This run uses the ASAP7 PDK with modified .lib files. The gates' delay, capacitance and power values were changed, so the results differ from those of the original ASAP7. The other PDK files (.lef, .gds, wire RC) are unchanged.

**src/rtl/sum_uart_pkg.sv**
```systemverilog
// Shared state encoding and frame constants for sum_uart_tx.
// The effective frame length follows the UART_PARITY_EN macro.
package sum_uart_pkg;

  typedef enum logic [2:0] {
    IDLE   = 3'd0,
    START  = 3'd1,
    DATA   = 3'd2,
    PARITY = 3'd3,
    STOP   = 3'd4
  } state_t;

  localparam int UART_DATA_BITS       = 8;
  localparam int FRAME_BITS_NO_PARITY = 1 + UART_DATA_BITS + 1;
  localparam int FRAME_BITS_PARITY    = FRAME_BITS_NO_PARITY + 1;

`ifdef UART_PARITY_EN
  localparam int FRAME_BITS = FRAME_BITS_PARITY;
`else
  localparam int FRAME_BITS = FRAME_BITS_NO_PARITY;
`endif

endpackage

```
**src/rtl/uart_baud_counter.sv**
```systemverilog
// Bit-time divider: counts 0..CLKS_PER_BIT-1 while enabled and pulses
// bit_done on the last count of each bit period.
module uart_baud_counter #(
  parameter int CLKS_PER_BIT = 104
) (
  input  logic clk,
  input  logic reset_n,
  input  logic clear,
  input  logic enable,
  output logic bit_done
);

  localparam int CNT_W = (CLKS_PER_BIT > 1) ? $clog2(CLKS_PER_BIT) : 1;
  localparam logic [CNT_W-1:0] LAST = CNT_W'(CLKS_PER_BIT - 1);

  logic [CNT_W-1:0] count;

  always_ff @(posedge clk or negedge reset_n) begin
    if (!reset_n) begin
      count <= '0;
    end else if (clear) begin
      count <= '0;
    end else if (enable) begin
      count <= (count == LAST) ? '0 : count + 1'b1;
    end
  end

  assign bit_done = enable && (count == LAST);

endmodule

```
**src/rtl/sum_uart_tx.sv**
```systemverilog
// Adds two latched nibbles on a send request and ships the zero-extended sum
// as one UART frame (8N1, or 8E1 when UART_PARITY_EN is defined).
//
// Handshake: send is an asynchronous level with no ready; one rising edge
// requests one frame, and busy marks the frame in flight. Requests seen while
// busy are dropped, so the producer should wait for busy low before re-arming.
module sum_uart_tx
  import sum_uart_pkg::*;
#(
  parameter int CLKS_PER_BIT = 104,
  parameter int DATA_W       = 4
) (
  input  logic              clk,
  input  logic              reset_n,
  input  logic [DATA_W-1:0] operand_a,
  input  logic [DATA_W-1:0] operand_b,
  input  logic              send,
  output logic              tx,
  output logic              busy,
  output logic [DATA_W:0]   sum_out,
  output state_t            fsm_state
);

  localparam int BIT_IDX_W = $clog2(UART_DATA_BITS);
  localparam logic [BIT_IDX_W-1:0] LAST_BIT = BIT_IDX_W'(UART_DATA_BITS - 1);

  logic s1, s2, s3;
  logic send_event;

  state_t                    state, state_next;
  logic [UART_DATA_BITS-1:0] shreg, shreg_next;
  logic [BIT_IDX_W-1:0]      bit_idx, bit_idx_next;
  logic                      tx_next, busy_next;
  logic [DATA_W:0]           sum, sum_next;
  logic [UART_DATA_BITS-1:0] sum_byte;
  logic                      baud_clear, baud_enable, bit_done;
`ifdef UART_PARITY_EN
  logic                      parity, parity_next;
`endif

  // s3 remembers the previous synchronised level so a held send fires once.
  always_ff @(posedge clk or negedge reset_n) begin
    if (!reset_n) begin
      s1 <= 1'b0;
      s2 <= 1'b0;
      s3 <= 1'b0;
    end else begin
      s1 <= send;
      s2 <= s1;
      s3 <= s2;
    end
  end

  assign send_event = s2 & ~s3;

  assign sum = {1'b0, operand_a} + {1'b0, operand_b};

  always_comb begin
    sum_byte            = '0;
    sum_byte[DATA_W:0]  = sum;
  end

  uart_baud_counter #(
    .CLKS_PER_BIT (CLKS_PER_BIT)
  ) u_baud (
    .clk      (clk),
    .reset_n  (reset_n),
    .clear    (baud_clear),
    .enable   (baud_enable),
    .bit_done (bit_done)
  );

  always_ff @(posedge clk or negedge reset_n) begin
    if (!reset_n) begin
      state   <= IDLE;
      shreg   <= '0;
      bit_idx <= '0;
      tx      <= 1'b1;
      busy    <= 1'b0;
      sum_out <= '0;
`ifdef UART_PARITY_EN
      parity  <= 1'b0;
`endif
    end else begin
      state   <= state_next;
      shreg   <= shreg_next;
      bit_idx <= bit_idx_next;
      tx      <= tx_next;
      busy    <= busy_next;
      sum_out <= sum_next;
`ifdef UART_PARITY_EN
      parity  <= parity_next;
`endif
    end
  end

  // tx is computed one edge ahead so every line transition is registered.
  always_comb begin
    state_next   = state;
    shreg_next   = shreg;
    bit_idx_next = bit_idx;
    tx_next      = tx;
    busy_next    = busy;
    sum_next     = sum_out;
    baud_clear   = 1'b0;
    baud_enable  = (state != IDLE);
`ifdef UART_PARITY_EN
    parity_next  = parity;
`endif

    case (state)
      IDLE: begin
        if (send_event) begin
          state_next   = START;
          shreg_next   = sum_byte;
          sum_next     = sum;
          bit_idx_next = '0;
          tx_next      = 1'b0;
          busy_next    = 1'b1;
          baud_clear   = 1'b1;
`ifdef UART_PARITY_EN
          parity_next  = ^sum_byte;
`endif
        end
      end

      START: begin
        if (bit_done) begin
          state_next   = DATA;
          bit_idx_next = '0;
          tx_next      = shreg[0];
        end
      end

      DATA: begin
        if (bit_done) begin
          if (bit_idx == LAST_BIT) begin
`ifdef UART_PARITY_EN
            state_next = PARITY;
            tx_next    = parity;
`else
            state_next = STOP;
            tx_next    = 1'b1;
`endif
          end else begin
            bit_idx_next = bit_idx + 1'b1;
            shreg_next   = shreg >> 1;
            tx_next      = shreg[1];
          end
        end
      end

`ifdef UART_PARITY_EN
      PARITY: begin
        if (bit_done) begin
          state_next = STOP;
          tx_next    = 1'b1;
        end
      end
`endif

      STOP: begin
        if (bit_done) begin
          state_next = IDLE;
          tx_next    = 1'b1;
          busy_next  = 1'b0;
        end
      end

      default: begin
        state_next = IDLE;
        tx_next    = 1'b1;
        busy_next  = 1'b0;
      end
    endcase
  end

  assign fsm_state = state;

endmodule

```
**config.mk**
```make
export PLATFORM = asap7
export DESIGN_NAME = sum_uart_tx
export DESIGN_NICKNAME = d
export VERILOG_FILES = /design/src/rtl/sum_uart_pkg.sv /design/src/rtl/uart_baud_counter.sv /design/src/rtl/sum_uart_tx.sv
export SDC_FILE = /design/constraint.sdc
export NUM_CORES = 1
export LEC_CHECK = 0
export ABC_CLOCK_PERIOD_IN_PS = 280
export BUFFER_PORTS_ARGS = -buffer_cell BUFx2_ASAP7_75t_R
export CAP_MARGIN = 20
export CELL_PAD_IN_SITES_DETAIL_PLACEMENT = 2
export CELL_PAD_IN_SITES_GLOBAL_PLACEMENT = 2
export CORE_UTILIZATION = 40
export CORNER = TC
export CTS_CLUSTER_DIAMETER = 50
export DETAILED_ROUTE_END_ITERATION = 16
export PLACE_DENSITY_LB_ADDON = 0.2
export SLEW_MARGIN = 20
export SYNTH_ARGS = -nofsm -noshare
export SYNTH_HDL_FRONTEND = slang
export SYNTH_HIERARCHICAL = 1
export SYNTH_MINIMUM_KEEP_SIZE = 0
export SYNTH_SLANG_ARGS = --single-unit
export TC_NLDM_LIB_FILES = /design/modified/asap7sc7p5t_AO_RVT_TT_nldm_211120.lib /design/modified/asap7sc7p5t_INVBUF_RVT_TT_nldm_220122.lib /design/modified/asap7sc7p5t_OA_RVT_TT_nldm_211120.lib /design/modified/asap7sc7p5t_SIMPLE_RVT_TT_nldm_211120.lib /design/modified/asap7sc7p5t_SEQ_RVT_TT_nldm_220123.lib
```
**constraint.sdc**
```tcl
# times in ps, capacitances in fF
create_clock -name clk -period 280 [get_ports clk]
set_clock_uncertainty 20 [all_clocks]
set_input_delay 42 -clock clk [delete_from_list [all_inputs] [get_ports clk]]
set_output_delay 42 -clock clk [all_outputs]
set_load 2 [all_outputs]
```
**asap7_excerpts/config.mk**
```make
# Excerpt of asap7/config.mk
# The design's config.mk overrides what is set with ?=.
export DONT_USE_CELLS          = *x1p*_ASAP7* *xp*_ASAP7*
export DONT_USE_CELLS          += SDF* ICG*
export PLACE_DENSITY ?= 0.60
export MIN_ROUTING_LAYER       ?= M2
export MIN_CLK_ROUTING_LAYER   ?= M4
export MAX_ROUTING_LAYER       ?= M7
```
**asap7_excerpts/tech.lef**
```lef
# Excerpt of asap7/lef/asap7_tech_1x_201209.lef
LAYER M1
  TYPE ROUTING ;
  DIRECTION VERTICAL ;
  PITCH 0.036 ;
  WIDTH 0.018 ;
END M1
LAYER M2
  TYPE ROUTING ;
  DIRECTION HORIZONTAL ;
  WIDTH 0.018 ;
  PITCH 0.045 0.036 ;
END M2
LAYER M3
  TYPE ROUTING ;
  DIRECTION VERTICAL ;
  PITCH 0.036 ;
  WIDTH 0.018 ;
END M3
LAYER M4
  TYPE ROUTING ;
  DIRECTION HORIZONTAL ;
  PITCH 0.048 ;
  WIDTH 0.024 ;
END M4
LAYER M5
  TYPE ROUTING ;
  DIRECTION VERTICAL ;
  PITCH 0.048 ;
  WIDTH 0.024 ;
END M5
LAYER M6
  TYPE ROUTING ;
  DIRECTION HORIZONTAL ;
  PITCH 0.064 ;
  WIDTH 0.032 ;
END M6
LAYER M7
  TYPE ROUTING ;
  DIRECTION VERTICAL ;
  PITCH 0.064 ;
  WIDTH 0.032 ;
  TYPE ROUTING ;
  DIRECTION VERTICAL ;
END M7
# Excerpt of asap7/lef/asap7sc7p5t_28_R_1x_220121a.lef
SITE asap7sc7p5t
  CLASS CORE ;
  SIZE 0.054 BY 0.270 ;
END asap7sc7p5t
```
**asap7_excerpts/setRC.tcl**
```tcl
# Excerpt of asap7/setRC.tcl
# Resistance in kohm and capacitance in fF, per um of wire. Final timing uses extracted values instead.
set_layer_rc -layer M2 -resistance 4.62311E-02 -capacitance 1.84542E-01
set_layer_rc -layer M3 -resistance 3.63251E-02 -capacitance 1.53955E-01
set_layer_rc -layer M4 -resistance 2.03083E-02 -capacitance 1.89434E-01
set_layer_rc -layer M5 -resistance 1.93005E-02 -capacitance 1.71593E-01
set_layer_rc -layer M6 -resistance 1.18619E-02 -capacitance 1.76146E-01
set_layer_rc -layer M7 -resistance 1.25311E-02 -capacitance 1.47030E-01
set_wire_rc -signal -resistance 3.23151E-02 -capacitance 1.73323E-01
set_wire_rc -clock -resistance 5.13971E-02 -capacitance 1.44549E-01
```
**asap7_excerpts/modified/cells.lib**
```liberty
/* modified .lib: these are not the original PDK's values */
/* An excerpt, not the whole library; the values are the modified ones that the flow read. Cells:
   for some kinds of gate, the type with the most instances after synthesis of the first run. Some
   cells of the worst setup path after layout of the first run are included. Some of that path's
   arcs have their delay table, with only the index points near the path's slews and loads. Of an
   arc's conditions, only those that set its delay on the path are kept. Further tables are
   examples, with their first few index points only. All files have the units and conditions of the
   first. Other cells, attributes and tables are omitted. */
/* /design/modified/asap7sc7p5t_AO_RVT_TT_nldm_211120.lib (modified) */
library (asap7sc7p5t_AO_RVT_TT_nldm_211120) {
  delay_model : table_lookup;
  capacitive_load_unit (1,ff);
  leakage_power_unit : "1pW";
  time_unit : "1ps";
  voltage_unit : "1V";
  nom_voltage : 0.7;
  lu_table_template (delay_template_7x7_x1) {
    variable_1 : input_net_transition;
    variable_2 : total_output_net_capacitance;
  }
  power_lut_template (power_template_7x7_x1) {
    variable_1 : input_transition_time;
    variable_2 : total_output_net_capacitance;
  }
  cell (AO21x1_ASAP7_75t_R) {
    area : 0.08748;
    leakage_power () {
      value : 162.586;
    }
    pin (Y) {
      direction : output;
      function : "(A1 * A2) + (B)";
      max_capacitance : 46.08;
      timing () {
        related_pin : "A1";
        timing_sense : positive_unate;
        timing_type : combinational;
        cell_rise (delay_template_7x7_x1) {
          index_1 ("5, 10, 20");
          index_2 ("0.72, 1.44, 2.88");
          values ( \
            "12.7897, 15.2999, 19.8614", \
            "13.6395, 16.1486, 20.7058", \
            "15.2005, 17.7123, 22.2788" \
          );
        }
      }
      internal_power () {
        related_pin : "B";
        when : "(!A1 * !A2)";
        rise_power (power_template_7x7_x1) {
          index_1 ("5, 10");
          index_2 ("0.72, 1.44");
          values ( \
            "0.120276, 0.1251", \
            "0.115325, 0.119877" \
          );
        }
      }
    }
    pin (A1) {
      direction : input;
      capacitance : 0.706152;
      rise_capacitance : 0.706152;
      fall_capacitance : 0.695298;
    }
    pin (A2) {
      direction : input;
      capacitance : 0.723925;
      rise_capacitance : 0.723925;
      fall_capacitance : 0.723405;
    }
    pin (B) {
      direction : input;
      capacitance : 0.724836;
      rise_capacitance : 0.716928;
      fall_capacitance : 0.724836;
    }
  }
}
/* /design/modified/asap7sc7p5t_INVBUF_RVT_TT_nldm_220122.lib (modified) */
library (asap7sc7p5t_INVBUF_RVT_TT_nldm_211120) {
  lu_table_template (delay_template_7x7_x1) {
    variable_1 : input_net_transition;
    variable_2 : total_output_net_capacitance;
  }
  cell (BUFx6f_ASAP7_75t_R) {
    area : 0.1458;
    leakage_power () {
      value : 515.683;
    }
    pin (Y) {
      direction : output;
      function : "A";
      max_capacitance : 184.32;
      timing () {
        related_pin : "A";
        timing_sense : positive_unate;
        timing_type : combinational;
        cell_rise (delay_template_7x7_x1) {
          index_1 ("5, 10, 20");
          index_2 ("2.88, 5.76, 11.52");
          values ( \
            "11.7511, 13.6883, 17.0903", \
            "13.1359, 15.0691, 18.476", \
            "15.7804, 17.7058, 21.0985" \
          );
        }
      }
    }
    pin (A) {
      direction : input;
      capacitance : 1.4675;
      rise_capacitance : 1.46606;
      fall_capacitance : 1.4675;
    }
  }
  cell (INVx1_ASAP7_75t_R) {
    area : 0.04374;
    leakage_power () {
      value : 42.9734;
    }
    pin (Y) {
      direction : output;
      function : "!A";
      max_capacitance : 46.08;
    }
    pin (A) {
      direction : input;
      capacitance : 0.644725;
      rise_capacitance : 0.644725;
      fall_capacitance : 0.644433;
    }
  }
  cell (INVx8_ASAP7_75t_R) {
    area : 0.1458;
    pin (Y) {
      direction : output;
      function : "!A";
      max_capacitance : 368.64;
      timing () {
        related_pin : "A";
        timing_sense : negative_unate;
        timing_type : combinational;
        cell_rise (delay_template_7x7_x1) {
          index_1 ("20, 40");
          index_2 ("5.76, 11.52, 23.04");
          values ( \
            "10.5899, 14.1724, 19.839", \
            "14.1942, 19.0086, 26.3424" \
          );
        }
      }
    }
    pin (A) {
      direction : input;
      capacitance : 4.79499;
      rise_capacitance : 4.79499;
      fall_capacitance : 4.79218;
    }
  }
}
/* /design/modified/asap7sc7p5t_OA_RVT_TT_nldm_211120.lib (modified) */
library (asap7sc7p5t_OA_RVT_TT_nldm_211120) {
  lu_table_template (delay_template_7x7_x1) {
    variable_1 : input_net_transition;
    variable_2 : total_output_net_capacitance;
  }
  cell (OA21x2_ASAP7_75t_R) {
    area : 0.10206;
    leakage_power () {
      value : 179.6;
    }
    pin (Y) {
      direction : output;
      function : "(A1 * B) + (A2 * B)";
      max_capacitance : 92.16;
      timing () {
        related_pin : "A1";
        timing_sense : positive_unate;
        timing_type : combinational;
        cell_rise (delay_template_7x7_x1) {
          index_1 ("5, 10");
          index_2 ("1.44, 2.88");
          values ( \
            "13.883, 16.3104", \
            "14.8841, 17.3098" \
          );
        }
      }
    }
    pin (A1) {
      direction : input;
      capacitance : 0.504762;
      rise_capacitance : 0.497902;
      fall_capacitance : 0.504762;
    }
    pin (A2) {
      direction : input;
      capacitance : 0.532251;
      rise_capacitance : 0.531371;
      fall_capacitance : 0.532251;
    }
    pin (B) {
      direction : input;
      capacitance : 0.521115;
      rise_capacitance : 0.521115;
      fall_capacitance : 0.514251;
    }
  }
}
/* /design/modified/asap7sc7p5t_SIMPLE_RVT_TT_nldm_211120.lib (modified) */
library (asap7sc7p5t_SIMPLE_RVT_TT_nldm_211120) {
  lu_table_template (delay_template_7x7_x1) {
    variable_1 : input_net_transition;
    variable_2 : total_output_net_capacitance;
  }
  power_lut_template (power_template_7x7_x1) {
    variable_1 : input_transition_time;
    variable_2 : total_output_net_capacitance;
  }
  cell (AND2x2_ASAP7_75t_R) {
    area : 0.08748;
    leakage_power () {
      value : 145.292;
    }
    pin (Y) {
      direction : output;
      function : "(A * B)";
      max_capacitance : 92.16;
      timing () {
        related_pin : "B";
        timing_sense : positive_unate;
        timing_type : combinational;
        cell_rise (delay_template_7x7_x1) {
          index_1 ("5, 10");
          index_2 ("1.44, 2.88");
          values ( \
            "11.6324, 13.7998", \
            "12.6252, 14.7884" \
          );
        }
      }
    }
    pin (A) {
      direction : input;
      capacitance : 0.536492;
      rise_capacitance : 0.536492;
      fall_capacitance : 0.521814;
    }
    pin (B) {
      direction : input;
      capacitance : 0.584217;
      rise_capacitance : 0.583888;
      fall_capacitance : 0.584217;
    }
  }
  cell (MAJx2_ASAP7_75t_R) {
    area : 0.13122;
    leakage_power () {
      value : 192.708;
    }
    pin (Y) {
      direction : output;
      function : "(A * B) + (A * C) + (B * C)";
      max_capacitance : 92.16;
      timing () {
        related_pin : "A";
        timing_sense : positive_unate;
        timing_type : combinational;
        cell_rise (delay_template_7x7_x1) {
          index_1 ("5, 10");
          index_2 ("1.44, 2.88, 5.76");
          values ( \
            "13.52, 15.9191, 19.9926", \
            "14.4404, 16.8347, 20.9079" \
          );
        }
      }
    }
    pin (A) {
      direction : input;
      capacitance : 0.53188;
      rise_capacitance : 0.531556;
      fall_capacitance : 0.53188;
    }
    pin (B) {
      direction : input;
      capacitance : 1.00366;
      rise_capacitance : 0.995705;
      fall_capacitance : 1.00366;
    }
    pin (C) {
      direction : input;
      capacitance : 0.853519;
      rise_capacitance : 0.853519;
      fall_capacitance : 0.852778;
    }
  }
  cell (NAND2x1_ASAP7_75t_R) {
    area : 0.08748;
    leakage_power () {
      value : 78.4625;
    }
    pin (Y) {
      direction : output;
      function : "(!A) + (!B)";
      max_capacitance : 46.08;
      internal_power () {
        related_pin : "B";
        rise_power (power_template_7x7_x1) {
          index_1 ("5, 10");
          index_2 ("0.72, 1.44");
          values ( \
            "0.335438, 0.348782", \
            "0.322242, 0.332696" \
          );
        }
      }
    }
    pin (A) {
      direction : input;
      capacitance : 0.960478;
      rise_capacitance : 0.960478;
      fall_capacitance : 0.925352;
    }
    pin (B) {
      direction : input;
      capacitance : 0.960621;
      rise_capacitance : 0.959178;
      fall_capacitance : 0.960621;
    }
  }
  cell (NAND3x2_ASAP7_75t_R) {
    area : 0.2916;
    pin (Y) {
      direction : output;
      function : "(!A) + (!B) + (!C)";
      max_capacitance : 92.16;
      timing () {
        related_pin : "A";
        timing_sense : negative_unate;
        timing_type : combinational;
        cell_fall (delay_template_7x7_x1) {
          index_1 ("40, 80");
          index_2 ("2.88, 5.76, 11.52");
          values ( \
            "15.1146, 20.4109, 28.696", \
            "18.7259, 25.8467, 36.8775" \
          );
        }
      }
    }
    pin (A) {
      direction : input;
      capacitance : 2.56452;
      rise_capacitance : 2.55657;
      fall_capacitance : 2.56452;
    }
    pin (B) {
      direction : input;
      capacitance : 2.50684;
      rise_capacitance : 2.50684;
      fall_capacitance : 2.40808;
    }
    pin (C) {
      direction : input;
      capacitance : 2.31313;
      rise_capacitance : 2.31313;
      fall_capacitance : 2.19969;
    }
  }
  cell (NOR2x1_ASAP7_75t_R) {
    area : 0.08748;
    leakage_power () {
      value : 97.6547;
    }
    pin (Y) {
      direction : output;
      function : "(!A * !B)";
      max_capacitance : 46.08;
      timing () {
        related_pin : "A";
        timing_sense : negative_unate;
        timing_type : combinational;
        cell_fall (delay_template_7x7_x1) {
          index_1 ("10, 20");
          index_2 ("0.72, 1.44, 2.88");
          values ( \
            "9.11708, 11.2659, 15.412", \
            "11.8851, 14.2913, 18.5286" \
          );
        }
      }
    }
    pin (A) {
      direction : input;
      capacitance : 1.11151;
      rise_capacitance : 1.06975;
      fall_capacitance : 1.11151;
    }
    pin (B) {
      direction : input;
      capacitance : 1.12907;
      rise_capacitance : 1.12907;
      fall_capacitance : 1.12633;
    }
  }
  cell (OR3x1_ASAP7_75t_R) {
    area : 0.08748;
    leakage_power () {
      value : 150.155;
    }
    pin (Y) {
      direction : output;
      function : "(A) + (B) + (C)";
      max_capacitance : 46.08;
    }
    pin (A) {
      direction : input;
      capacitance : 0.692066;
      rise_capacitance : 0.692066;
      fall_capacitance : 0.689612;
    }
    pin (B) {
      direction : input;
      capacitance : 0.647083;
      rise_capacitance : 0.633839;
      fall_capacitance : 0.647083;
    }
    pin (C) {
      direction : input;
      capacitance : 0.647417;
      rise_capacitance : 0.632938;
      fall_capacitance : 0.647417;
    }
  }
  cell (OR3x4_ASAP7_75t_R) {
    area : 0.13122;
    pin (Y) {
      direction : output;
      function : "(A) + (B) + (C)";
      max_capacitance : 184.32;
      timing () {
        related_pin : "C";
        timing_sense : positive_unate;
        timing_type : combinational;
        cell_fall (delay_template_7x7_x1) {
          index_1 ("10, 20, 40");
          index_2 ("5.76, 11.52, 23.04");
          values ( \
            "31.8582, 36.3166, 43.4864", \
            "33.0438, 37.496, 44.667", \
            "35.2846, 39.7477, 46.9331" \
          );
        }
      }
    }
    pin (A) {
      direction : input;
      capacitance : 0.691569;
      rise_capacitance : 0.691569;
      fall_capacitance : 0.690023;
    }
    pin (B) {
      direction : input;
      capacitance : 0.644497;
      rise_capacitance : 0.630761;
      fall_capacitance : 0.644497;
    }
    pin (C) {
      direction : input;
      capacitance : 0.677751;
      rise_capacitance : 0.663041;
      fall_capacitance : 0.677751;
    }
  }
  cell (TIEHIx1_ASAP7_75t_R) {
    area : 0.04374;
    leakage_power () {
      value : 0.859296;
    }
    pin (H) {
      direction : output;
      function : "1";
    }
  }
  cell (XNOR2x2_ASAP7_75t_R) {
    area : 0.16038;
    leakage_power () {
      value : 229.441;
    }
    pin (Y) {
      direction : output;
      function : "(A * B) + (!A * !B)";
      max_capacitance : 92.16;
    }
    pin (A) {
      direction : input;
      capacitance : 1.26445;
      rise_capacitance : 1.25891;
      fall_capacitance : 1.26445;
    }
    pin (B) {
      direction : input;
      capacitance : 1.22245;
      rise_capacitance : 1.22245;
      fall_capacitance : 1.0865;
    }
  }
  cell (XOR2x2_ASAP7_75t_R) {
    area : 0.16038;
    pin (Y) {
      direction : output;
      function : "(A * !B) + (!A * B)";
      max_capacitance : 92.16;
      timing () {
        related_pin : "B";
        timing_sense : negative_unate;
        timing_type : combinational;
        when : "A";
        cell_rise (delay_template_7x7_x1) {
          index_1 ("5, 10, 20");
          index_2 ("1.44, 2.88, 5.76");
          values ( \
            "24.4009, 27.2436, 32.13", \
            "25.7062, 28.5491, 33.4166", \
            "28.3046, 31.1471, 36.029" \
          );
        }
      }
    }
    pin (A) {
      direction : input;
      capacitance : 1.19709;
      rise_capacitance : 1.09089;
      fall_capacitance : 1.19709;
    }
    pin (B) {
      direction : input;
      capacitance : 1.26364;
      rise_capacitance : 1.26364;
      fall_capacitance : 1.25364;
    }
  }
}
/* /design/modified/asap7sc7p5t_SEQ_RVT_TT_nldm_220123.lib (modified) */
library (asap7sc7p5t_SEQ_RVT_TT_nldm_220123) {
  lu_table_template (delay_template_7x7) {
    variable_1 : input_net_transition;
    variable_2 : total_output_net_capacitance;
  }
  power_lut_template (passive_power_template_7x1) {
    variable_1 : input_transition_time;
  }
  cell (DFFASRHQNx1_ASAP7_75t_R) {
    area : 0.37908;
    leakage_power () {
      value : 320.296;
    }
    pin (QN) {
      direction : output;
      function : "IQN";
      max_capacitance : 46.08;
      timing () {
        related_pin : "CLK";
        timing_sense : non_unate;
        timing_type : rising_edge;
        cell_rise (delay_template_7x7) {
          index_1 ("20, 40, 80");
          index_2 ("5.76, 11.52");
          values ( \
            "50.5182, 65.0976", \
            "53.8651, 68.43", \
            "58.6065, 73.182" \
          );
        }
      }
    }
    pin (CLK) {
      direction : input;
      capacitance : 0.495302;
      rise_capacitance : 0.495302;
      fall_capacitance : 0.493373;
      internal_power () {
        when : "(!D * !RESETN * !SETN * !QN)";
        rise_power (passive_power_template_7x1) {
          index_1 ("5, 10");
          values ( \
            "0.448584, 0.443701" \
          );
        }
      }
    }
    pin (D) {
      direction : input;
      capacitance : 0.600997;
      rise_capacitance : 0.600997;
      fall_capacitance : 0.597868;
    }
    pin (RESETN) {
      direction : input;
      capacitance : 0.791575;
      rise_capacitance : 0.791575;
      fall_capacitance : 0.788937;
    }
    pin (SETN) {
      direction : input;
      capacitance : 1.15501;
      rise_capacitance : 1.15265;
      fall_capacitance : 1.15501;
    }
    ff (IQN,IQNN) {
      clear : "!SETN";
      clocked_on : "CLK";
      next_state : "!D";
      preset : "!RESETN";
    }
  }
}
```
Results with the modified .lib:
# == The excerpt's cells in the synthesized netlist of the first run ==
# synth_cells_by_type
cell,n,area_um2
DFFASRHQNx1,28,10.614
INVx1,25,1.094
NAND2x1,14,1.225
AO21x1,13,1.137
AND2x2,11,0.962
OA21x2,6,0.612
OR3x1,6,0.525
XNOR2x2,4,0.642
XOR2x2,4,0.642
NOR2x1,4,0.350
BUFx6f,3,0.437
MAJx2,2,0.262
TIEHIx1,2,0.087
NAND3x2,1,0.292
INVx8,1,0.146
OR3x4,1,0.131
types not in the excerpt (22),44,5.293
all cells,169,24.451

# == Cell delays on the worst setup path of the routed design of the first run ==
# With extracted wires. A load is pins plus wire; the timer also models wire resistance, so a delay can differ from the table's value at that load.
# layout_launch
path_kind,register to register
launch_clock_arrival_ps,42.9
# layout_path_arcs
cell,arc,edges,wire_delay_in_ps,input_transition_ps,fanout,output_load_fF,arc_delay_ps,out_arrival_ps
DFFASRHQNx1,CLK->QN,rise->rise,0.0,41.5,10,9.77,63.2,106.1
NAND3x2,A->Y,rise->fall,1.7,61.7,7,6.54,24.4,132.2
OR3x4,C->Y,fall->fall,0.4,32.7,6,9.72,37.2,169.8
INVx8,A->Y,fall->rise,0.7,20.1,13,12.05,14.1,184.5
NOR2x1,A->Y,rise->fall,0.9,18.1,2,1.47,13.7,199.2
OR2x4,B->Y,fall->fall,0.1,17.6,2,2.62,20.6,219.8
XOR2x2,B->Y,fall->rise,0.2,8.5,1,0.73,23.9,243.9
AND2x2,B->Y,rise->rise,0.1,7.5,1,0.70,11.0,255.0
# layout_capture
t_arrival_ps,255.0
t_required_ps,293.1
setup_slack_ps,38.1

Results with the modified .lib:
==> run_results.csv, run 1 <==
group,metric,value,unit
clock_tree,cts_tree,"built",
place,io_buffer_count,20,
final_layout,multiInputGateArea,11.8,um^2
die,die_h,9.82,um
status,status,"finished with violations",
yosys,synthAdderAreaFrac,2.50,%
clock_tree,clk_path_buf_depth,2,
yosys,syn_area,24.5,um^2
place,dp_slack,44.2,ps
setup_path,required,293,ps
yosys,synth_simple_gate_area_share,23.4,%
yosys,yosysMostFrequentCell,"DFFASRHQNx1",
pwr,switching_power,178,uW
pwr,p_leak,0.0212,uW
final_layout,areaGrowthSynthToFinish,16.6,%
yosys,ys_seq_area_share,43.4,%
timing,max_freq,4130,MHz
setup_path,r2r-end,"u_baud/count[3]",
drt,drc,0,
die,die_w,9.82,um
timing,min_period,242,ps
setup_path,r2r_start,"fsm_state[2]",
setup_path,startpoint_type,"register",
yosys,synth_ff_type,"DFFASRHQNx1",
place,routabilityCongestion,0.578,
setup_path,endpoint_kind,"register",
drt,wl_per_cell,1.69,um
timing,fin_ws,38.1,ps
timing,slew_headroom,66.7,%
final_layout,n_antenna_cell,0,
drt,viasPerCell,6.04,
place,dp.cells,268,
clock_tree,clk_latency,43,ps
setup_path,critPathMaxFanout,13,
drt,vias,1654,
pwr,sw_frac_of_total,30.7,%
final_layout,drive_gt1_share,32.1,%
timing,setup_viol_count_final,0,
global_route,grt_first_pass_wirelength,788,um
setup_path,rr_worst_depth,7,
yosys,ys_ff_latch,28,
die,die_area,96.4,um^2
global_route,grt_max_degree,29,
final_layout,nFillCells,399,
yosys,synth_largest_area_cell,"DFFASRHQNx1",
flow_run,cap_violations,0,
worst_hold_path,min_path_type,"input port to asynchronous set/reset pin",
yosys,synth_comb_area_leader,"simple AND/OR/NAND/NOR gates",
clock_tree,cts_buffers,3,
yosys,synth_compound_area_share,16.2,%
yosys,ys_warn_count,33,
global_route,grt_pass1_vias,1658,
timing,setup_tns,0,ps
clock_tree,post_cts_resized,0,
pwr,power_frac_clock,9.9,%
clock_tree,cts_max_level,1,
yosys,yosys-top-cells-count,"DFFASRHQNx1 (28), INVx1 (25), NAND2x1 (14)",
pwr,seqPwrFrac,50.3,%
yosys,synth-xor-area-share,5.96,%
final_layout,final_cells,274,
yosys,yosysTopAreaCellShare,43.4,%
timing,slew_viol_final,0,
die,ios,21,
die,rows,28,
drt,ant_nets,0,
timing,finalHoldViolCount,2,
yosys,async_flop_share,100,%
yosys,syn_avg_cell_area,0.145,um^2
final_layout,nNetsFinal,231,
timing,rsz0062_at_grt,"false",
yosys,synthTopCellsByArea,"DFFASRHQNx1 (43%), NAND2x1 (5.0%), AO21x1 (4.7%), INVx1 (4.5%), AND2x2 (3.9%)",
status,violations,"negative hold slack",
place,hpwl,374,um
global_route,grt_overflow,0,
pwr,p_int,402,uW
setup_path,timing.reg2reg.setup_slack,38,ps
pwr,power.density,20400,nW/um^2
yosys,synthDistinctLibCells,38,
setup_path,worstPathArrival,255,ps
clock_tree,clock_sinks,28,
pwr,total_power,580,uW
drt,first_iter_violations,18,
timing,fin_hold_ws,-0.0383,ps
yosys,syn-instance-count,169,
global_route,track_usage,6.16,%
final_layout,regArea,10.6,um^2
clock_tree,cts_root_buffer,"BUFx2",
drt,dr.pass1.iters,2,
die,start_util,41.6,%
pwr,peakVddDrop,4.56,mV
setup_path,worstSetupPathType,"register to register",
pwr,combPwrFrac,39.7,%
clock_tree,clk_pin_slew_worst_paths,42,ps
timing,fin_crit_sh,86.4,%
die,core,58.8,um^2
drt,routed_wl,464,um
timing,worst_pin_slew,106,ps
-- layout by cell type, fill, tap and decap left out, drive strengths merged --
cell	Yosys	layout
OA211	2	2
TIEHI	2	28
BUF	4	26
XOR2	4	4
OA21	6	6
OR4	2	2
AND4	3	3
AO222	1	1
OR2	6	6
AOI21	5	5
AO22	1	1
AND3	7	7
AND2	11	11
AO32	1	1
NOR2	4	4
NAND3	1	1
AOI211	2	2
OR3	7	7
INV	27	28
OAI21	3	3
AND5	2	2
NOR3	1	1
DFFASRHQN	28	28
OR5	1	1
NAND2	14	14
FA	1	1
AO21	14	14
MAJ	3	3
OAI22	1	1
XNOR2	5	5
-- cell type report --
type	instances	area share (%)
Multi-Input combinational cell	108	41.2
Tie cell	28	4.30
Clock buffer	3	0.767
Clock inverter	1	0.256
Tap cell	56	5.73
Sequential cell	28	37.2
Timing Repair Buffer	23	5.93
Inverter	27	4.55
-- power groups by stage --
stage / registers [uW] / logic (uW) / clock network, uW
finish: 292 / 231 / 57.7
global route: 295 / 241 / 61.0
CTS: 292 / 233 / 58.8
detailed placement: 300 / 230 / 0
global placement: 298 / 227 / 0
floorplan: 288 / 198 / 0
-- timing repair --
action,CTS,global route
hold buffers,2,0
setup buffers,0,0
endpoints found under the hold margin,1,0
-- worst max-delay path by stage --
stage,start,end,slack (ps),cells past startpoint
6_report,fsm_state[2],u_baud/count[3],38,7
5_1_grt,fsm_state[2],u_baud/count[3],31,7
3_3_place_gp,fsm_state[2],u_baud/count[3],47,7
2_1_floorplan,fsm_state[1],u_baud/count[4],58,8
4_1_cts,fsm_state[2],u_baud/count[3],38,7
3_5_place_dp,fsm_state[2],u_baud/count[3],44,7
-- kinds of logic (layout without fill, tap and decap cells) --
family                     after synthesis  count (layout)
adders and majority gates                4               4
DFF                                     28              28
other                                    2              28
and+or+nand+nor                         59              59
AOI/OAI and AO/OA                       36              36
buffers and inverters                   31              54
xor gates and xnor gates                 9               9
-- state kept, by name, indices dropped and copies added, names as in the netlist, 3 cells and up --
| register | flops |
|---|---|
| u_baud/count | 7 |
| bit_idx | 3 |
| fsm_state | 3 |
| shreg | 5 |
| sum_out | 5 |
-- per-stage QoR --
| stage | cell area [um^2] | utilization [%] |
|---|---|---|
| 6_report | 28.5 | 48.5 |
| 5_1_grt | 28.5 | 48.5 |
| 4_1_cts | 28.5 | 48.5 |
| 3_5_place_dp | 28.1 | 47.7 |
| 3_3_place_gp | 28.1 | 47.7 |
| 2_1_floorplan | 25.6 | - |
-- critical path: stages, from the launching register on --
cell and delay, ps:
DFFASRHQNx1 63, NAND3x2 24, OR3x4 37, INVx8 14, NOR2x1 14, OR2x4 21
XOR2x2 24, AND2x2 11
-- routing by layer --
metal  up-vias  global-route usage, %  wire length (um)
M1         623                      -                 -
M2         954                   14.5               199
M3          72                   12.3               229
M4           5                   1.91                30
M5           0                   1.13                 4
M6           0                      0                 0
M7           -                      0                 0
No activity file was read; power rests on OpenSTA's default activity.
==> run 2: changes to the inputs <==
Settings changed: BUFFER_PORTS_ARGS -buffer_cell BUFx2_ASAP7_75t_R to -buffer_cell BUFx3_ASAP7_75t_R, CTS_CLUSTER_SIZE set to 20, PLACE_DENSITY_LB_ADDON 0.2 to 0.1.
Results with the modified .lib:
==> run 2 against run 1 <==
  * The run now ends clean
  * Clock-buffer cell count stayed put
  * Cell count rose by 0.73%
  * Fmax down 0.84%
  * Register-to-register slack got worse by 2 ps
  * Setup slack worse by 2.1 ps
  * Cell area is 1.5% higher
  * Non-clock buffer count rose by 2
  * Sequential cell count did not move
  * Sequential power barely moved
  * Via count up 1.6%
  * Die area unchanged
  * Largest cell class unchanged
  * Largest power group unchanged
==> run_results.csv, run 2 (synthesis gave the netlist of run 1 again) <==
group,metric,value,unit
final_layout,areaGrowthSynthToFinish,18.4,%
timing,rsz0062_at_grt,"false",
timing,fin_crit_sh,87.1,%
setup_path,rr_worst_depth,7,
die,die_area,96.4,um^2
timing,max_freq,4100,MHz
pwr,seqPwrFrac,49.3,%
setup_path,cp_slowest_cell,"DFFASRHQNx1",
clock_tree,cts_max_level,1,
die,core,58.8,um^2
drt,wl_m2,208,um
timing,setup_tns,0,ps
clock_tree,cts_setup_buffers,0,
final_layout,largest_register_ffs,7,
place,hpwl,388,um
clock_tree,cts-hold-fix-buffers,3,
die,ios,21,
timing,slew_viol_final,0,
final_layout,final_util,49.2,%
timing,setup_viol_count_final,0,
global_route,track_usage,6.38,%
final_layout,final_cell_mix,"DFFASRHQNx1 (28), TIEHIx1 (28), INVx1 (25), BUFx3 (21), NAND2x1 (14)",
final_layout,n_antenna_cell,0,
setup_path,r2r-end,"u_baud/count[3]",
clock_tree,clk_latency,44,ps
drt,ant_nets,0,
setup_path,critPathMaxFanout,13,
pwr,power.density,20500,nW/um^2
pwr,power_frac_clock,9.7,%
worst_hold_path,min_path_type,"input port to asynchronous set/reset pin",
pwr,p_leak,0.0224,uW
clock_tree,clock_sinks,28,
pwr,sw_frac_of_total,30.4,%
drt,viasPerCell,6.09,
final_layout,nNetsFinal,233,
timing,finalHoldViolCount,0,
setup_path,required,293,ps
status,status,"complete, no violations",
global_route,grt_pass1_vias,1649,
timing,worst_pin_slew,73.9,ps
drt,routed_wl,492,um
setup_path,worstSetupPathType,"register to register",
pwr,p_int,413,uW
die,rows,28,
setup_path,worstPathArrival,257,ps
global_route,grt_max_degree,29,
drt,first_iter_violations,19,
timing,min_period,244,ps
setup_path,timing.reg2reg.setup_slack,36,ps
place,io_buffer_count,20,
global_route,grt_first_pass_wirelength,808,um
clock_tree,post_cts_resized,0,
timing,fin_hold_ws,0.481,ps
final_layout,multiInputGateArea,11.8,um^2
setup_path,endpoint_kind,"register",
drt,top_layer_used,"M5",
global_route,grt_overflow,0,
flow_run,cap_violations,0,
setup_path,crit_chain,"NAND3x2 -> OR3x4 -> INVx8 -> NOR2x1 -> OR2x4 -> XOR2x2 -> AND2x2",
die,die_w,9.82,um
pwr,switching_power,180,uW
setup_path,r2r_start,"fsm_state[2]",
final_layout,regArea,10.6,um^2
drt,wl_per_cell,1.78,um
die,start_util,41.6,%
timing,slew_headroom,76.9,%
place,dp_slack,43.8,ps
drt,wl_m3,252,um
setup_path,startpoint_type,"register",
setup_path,slowest_delay,64,ps
final_layout,largest-register,"u_baud/count",
final_layout,drive_gt1_share,32.7,%
clock_tree,clk_pin_slew_worst_paths,43,ps
pwr,combPwrFrac,41.0,%
final_layout,largest_registers,"u_baud/count (7), shreg (5), sum_out (5)",
clock_tree,cts_root_buffer,"BUFx2",
die,die_h,9.82,um
final_layout,nFillCells,413,
pwr,peakVddDrop,3.61,mV
clock_tree,clk_path_buf_depth,2,
timing,fin_ws,36.0,ps
place,routabilityCongestion,0.578,
clock_tree,cts_buffers,3,
drt,drc,0,
drt,wl_m4,23,um
drt,dr.pass1.iters,2,
drt,vias,1680,
clock_tree,cts_tree,"built",
[run 2: cell count changes in the layout (fill, tap and decap cells not counted), sizes merged]
cell / change
BUF: +2
[run 2: worst max path at each step]
| stage | startpoint | cells past startpoint | to | slack (ps) |
|---|---|---|---|---|
| 6_report | fsm_state[2] | 7 | u_baud/count[3] | 36 |
| 3_3_place_gp | fsm_state[2] | 7 | u_baud/count[3] | 47 |
| 5_1_grt | fsm_state[2] | 7 | u_baud/count[3] | 30 |
| 2_1_floorplan | fsm_state[1] | 8 | u_baud/count[4] | 58 |
| 4_1_cts | fsm_state[2] | 7 | u_baud/count[3] | 38 |
| 3_5_place_dp | fsm_state[2] | 7 | u_baud/count[3] | 44 |
[run 2: critical path, delay by kind of cell (launching register included)]
kind | cells | cell delay [ps]
AND/OR/NAND/NOR | 5 | 107
flip-flops | 1 | 64
buffers and inverters | 1 | 14
XOR/XNOR | 1 | 24
[run 2: power by group through the flow]
stage / clock (uW) / combinational [uW] / sequential (uW)
finish: 57.5 / 244 / 293
global route: 61.3 / 254 / 296
CTS: 58.5 / 245 / 293
detailed placement: 0 / 242 / 300
global placement: 0 / 239 / 298
floorplan: 0 / 198 / 288
[run 2: cell type report]
class | instances | share of cell area (%)
Multi-Input combinational cell | 108 | 40.6
Tap cell | 56 | 5.64
Timing Repair Buffer | 25 | 7.36
Clock buffer | 3 | 0.756
Inverter | 27 | 4.48
Sequential cell | 28 | 36.7
Clock inverter | 1 | 0.252
Tie cell | 28 | 4.23
[run 2: routing by layer]
layer  vias up  global-route usage [%]
M1         629                       -
M2         967                    14.7
M3          77                    13.3
M4           7                    1.58
M5           0                    1.21
M6           0                       0
M7           -                       0
[run 2: through the flow]
stage / power, uW / instance area, um^2 / std cells
after floorplan: 486 / 25.6 / 195
after global placement: 536 / 28.4 / 268
after detailed placement: 542 / 28.4 / 268
after CTS: 596 / 28.9 / 275
after global routing: 611 / 28.9 / 276
final: 594 / 28.9 / 276
==> run 3: changes to the inputs <==
Settings changed: ABC_AREA set to 1, CORE_ASPECT_RATIO set to 1.1, CORE_UTILIZATION 40 to 39.
Results with the modified .lib:
==> run 3 against run 2 <==
  * Combinational power up 82%
  * Clock power about the same
  * Highest routed layer unchanged
  * Sequential cell count unchanged
  * Non-clock buffer count unchanged
==> run_results.csv, run 3 <==
group,metric,value,unit
final_layout,final_util,47.8,%
global_route,grt_max_degree,29,
timing,setup_tns,0,ps
place,dp_slack,41.6,ps
pwr,power.density,27100,nW/um^2
die,core,64.6,um^2
setup_path,required,293,ps
setup_path,cpLargestDelayFamily,"simple AND/OR/NAND/NOR gates",
yosys,synth_compound_area_share,21.7,%
final_layout,nNetsFinal,261,
final_layout,final_cell_mix,"OAI21x1 (33), INVx1 (32), DFFASRHQNx1 (28), TIEHIx1 (28), BUFx3 (20)",
drt,routed_wl,504,um
yosys,yosys-top-cells-count,"OAI21x1 (33), INVx1 (32), DFFASRHQNx1 (28)",
final_layout,n_antenna_cell,0,
setup_path,critPathBufInv,2,
setup_path,endpoint_kind,"register",
global_route,use_m3,14.0,%
final_layout,largest_registers,"u_baud/count (7), shreg (5), sum_out (5)",
global_route,grt_first_pass_wirelength,862,um
setup_path,crit_chain,"AND3x2 -> INVx1 -> AND4x1 -> AND2x2 -> INVx1 -> NAND2x1 -> OAI21x1 -> NAND2x1 -> OA21x2",
place,io_buffer_count,20,
yosys,synth_simple_gate_area_share,24.6,%
timing,slew_viol_final,0,
setup_path,startpoint_type,"register",
timing,worst_pin_slew,79.5,ps
timing,min_period,245,ps
global_route,track_usage,6.56,%
clock_tree,clk_pin_slew_worst_paths,43,ps
timing,rsz0062_at_grt,"false",
timing,setup_viol_count_final,0,
yosys,synthDistinctLibCells,30,
yosys,synth_largest_area_cell,"DFFASRHQNx1",
die,start_util,40.0,%
clock_tree,cts_buffers,3,
timing,finalHoldViolCount,0,
setup_path,r2r-end,"shreg[0]",
clock_tree,cts_root_buffer,"BUFx2",
worst_hold_path,min_from,"operand_b[3]",
setup_path,timing.reg2reg.setup_slack,35,ps
global_route,grt_pass1_vias,1806,
die,die_h,10.5,um
timing,fin_crit_sh,87.6,%
final_layout,areaGrowthSynthToFinish,19.3,%
die,die_area,103,um^2
setup_path,rr_worst_depth,9,
worst_hold_path,min_path_type,"input port to register",
die,ios,21,
clock_tree,cts_setup_buffers,0,
final_layout,nFillCells,460,
status,status,"complete, no violations",
global_route,grt_overflow,0,
yosys,async_flop_share,100,%
place,routabilityCongestion,0.520,
clock_tree,cts_tree,"built",
clock_tree,clk_latency,45,ps
setup_path,r2r_start,"fsm_state[1]",
setup_path,critPathMaxFanout,7,
drt,viasPerCell,5.68,
yosys,syn-instance-count,195,
timing,max_freq,4080,MHz
setup_path,slowest_delay,50,ps
drt,wl_per_cell,1.63,um
global_route,global_route.usage.m4,1.59,%
final_layout,largest_register_ffs,7,
clock_tree,clk_path_buf_depth,2,
drt,first_iter_violations,39,
global_route,top_usage_layer,"M2",
setup_path,worstSetupPathType,"register to register",
yosys,synth_ff_type,"DFFASRHQNx1",
clock_tree,clock_sinks,28,
final_layout,layout_commonest_cell,"OAI21x1",
pwr,peakVddDrop,4.56,mV
pwr,p_leak,0.0223,uW
setup_path,worstPathArrival,258,ps
yosys,synth-xor-area-share,3.15,%
drt,drc,0,
die,rows,31,
global_route,grt_util_m2,14.4,%
yosys,synthTopCellsByArea,"DFFASRHQNx1 (41%), OAI21x1 (15%), NAND2x1 (6.1%), INVx1 (5.4%), AND2x2 (4.4%)",
yosys,ys_warn_count,33,
yosys,synth_comb_area_leader,"simple AND/OR/NAND/NOR gates",
die,die_w,9.77,um
place,hpwl,419,um
yosys,ys_ff_latch,28,
drt,ant_nets,0,
yosys,syn_avg_cell_area,0.133,um^2
timing,fin_ws,34.7,ps
worst_hold_path,whs_path_depth,5,
drt,dr.pass1.iters,2,
clock_tree,cts_max_level,1,
timing,slew_headroom,75.2,%
final_layout,drive_gt1_share,27.4,%
drt,vias,1761,
yosys,synthAdderAreaFrac,0.789,%
setup_path,cp_slowest_cell,"DFFASRHQNx1",
flow_run,cap_violations,0,
yosys,syn_area,25.9,um^2
yosys,yosysTopAreaCellShare,41.0,%
worst_hold_path,min_to,"shreg[4]",
yosys,ys_seq_area_share,41.0,%
final_layout,largest-register,"u_baud/count",
yosys,yosysMostFrequentCell,"OAI21x1",
-- run 3: what timing repair did --
action / in CTS / in global routing
hold buffers: 3 / 2
endpoints found under the hold margin: 29 / 6
gates resized for setup: 0 / 0
-- run 3: area by class of cell --
class	instances	area, um^2	share of cell area (%)
Multi-Input combinational cell	125	13.0	42.1
Clock inverter	1	0.0729	0.236
Tap cell	62	1.81	5.85
Sequential cell	28	10.6	34.4
Inverter	38	1.82	5.90
Timing Repair Buffer	25	2.11	6.85
Tie cell	28	1.22	3.97
Clock buffer	3	0.219	0.708
-- run 3: worst reg2reg max path: cells and delay by family (launching register included) --
family          cells  stage delay (ps)
flops               1               50
buf+inv             2               37
simple gates        5               92
compound gates      2               36
-- run 3: per-stage QoR --
stage	hold WS [ps]	instance area [um^2]	instances	power, uW
6_report	8.53	30.9	310	836
2_1_floorplan	6.00	27.0	221	712
5_1_grt	7.82	30.9	310	869
3_5_place_dp	12.0	30.2	301	789
3_3_place_gp	10.2	30.2	301	783
4_1_cts	1.07	30.7	308	843
-- run 3: worst max path at each step --
stage | depth (start not counted) | to | slack [ps] | from
floorplan | 9 | shreg[0] | 52 | fsm_state[1]
global placement | 10 | shreg[2] | 44 | fsm_state[1]
detailed placement | 10 | shreg[2] | 42 | fsm_state[1]
CTS | 9 | shreg[0] | 35 | fsm_state[1]
global route | 9 | shreg[0] | 27 | fsm_state[1]
finish | 9 | shreg[0] | 35 | fsm_state[1]
-- run 3: cell families after synthesis --
group,after synthesis
xor+xnor,5
simple gates,69
fa+ha+maj,1
flops,28
buf+inv,40
compound gates,50
other cells,2
-- run 3: routing by layer --
metal | part of all wire, % | wire length (um) | up-vias
M6 | 0 | 0 | 0
M4 | 4.0 | 20 | 8
M5 | 2.2 | 11 | 0
M7 | 0 | 0 | -
M3 | 52 | 264 | 52
M1 | - | - | 695
M2 | 41 | 209 | 1006
-- run 3: where the power goes --
group	internal [uW]	switching, uW	leakage (uW)
Sequential	294	40.8	0.00519
Clock	18.5	38.9	0.000322
Combinational	217	227	0.0168
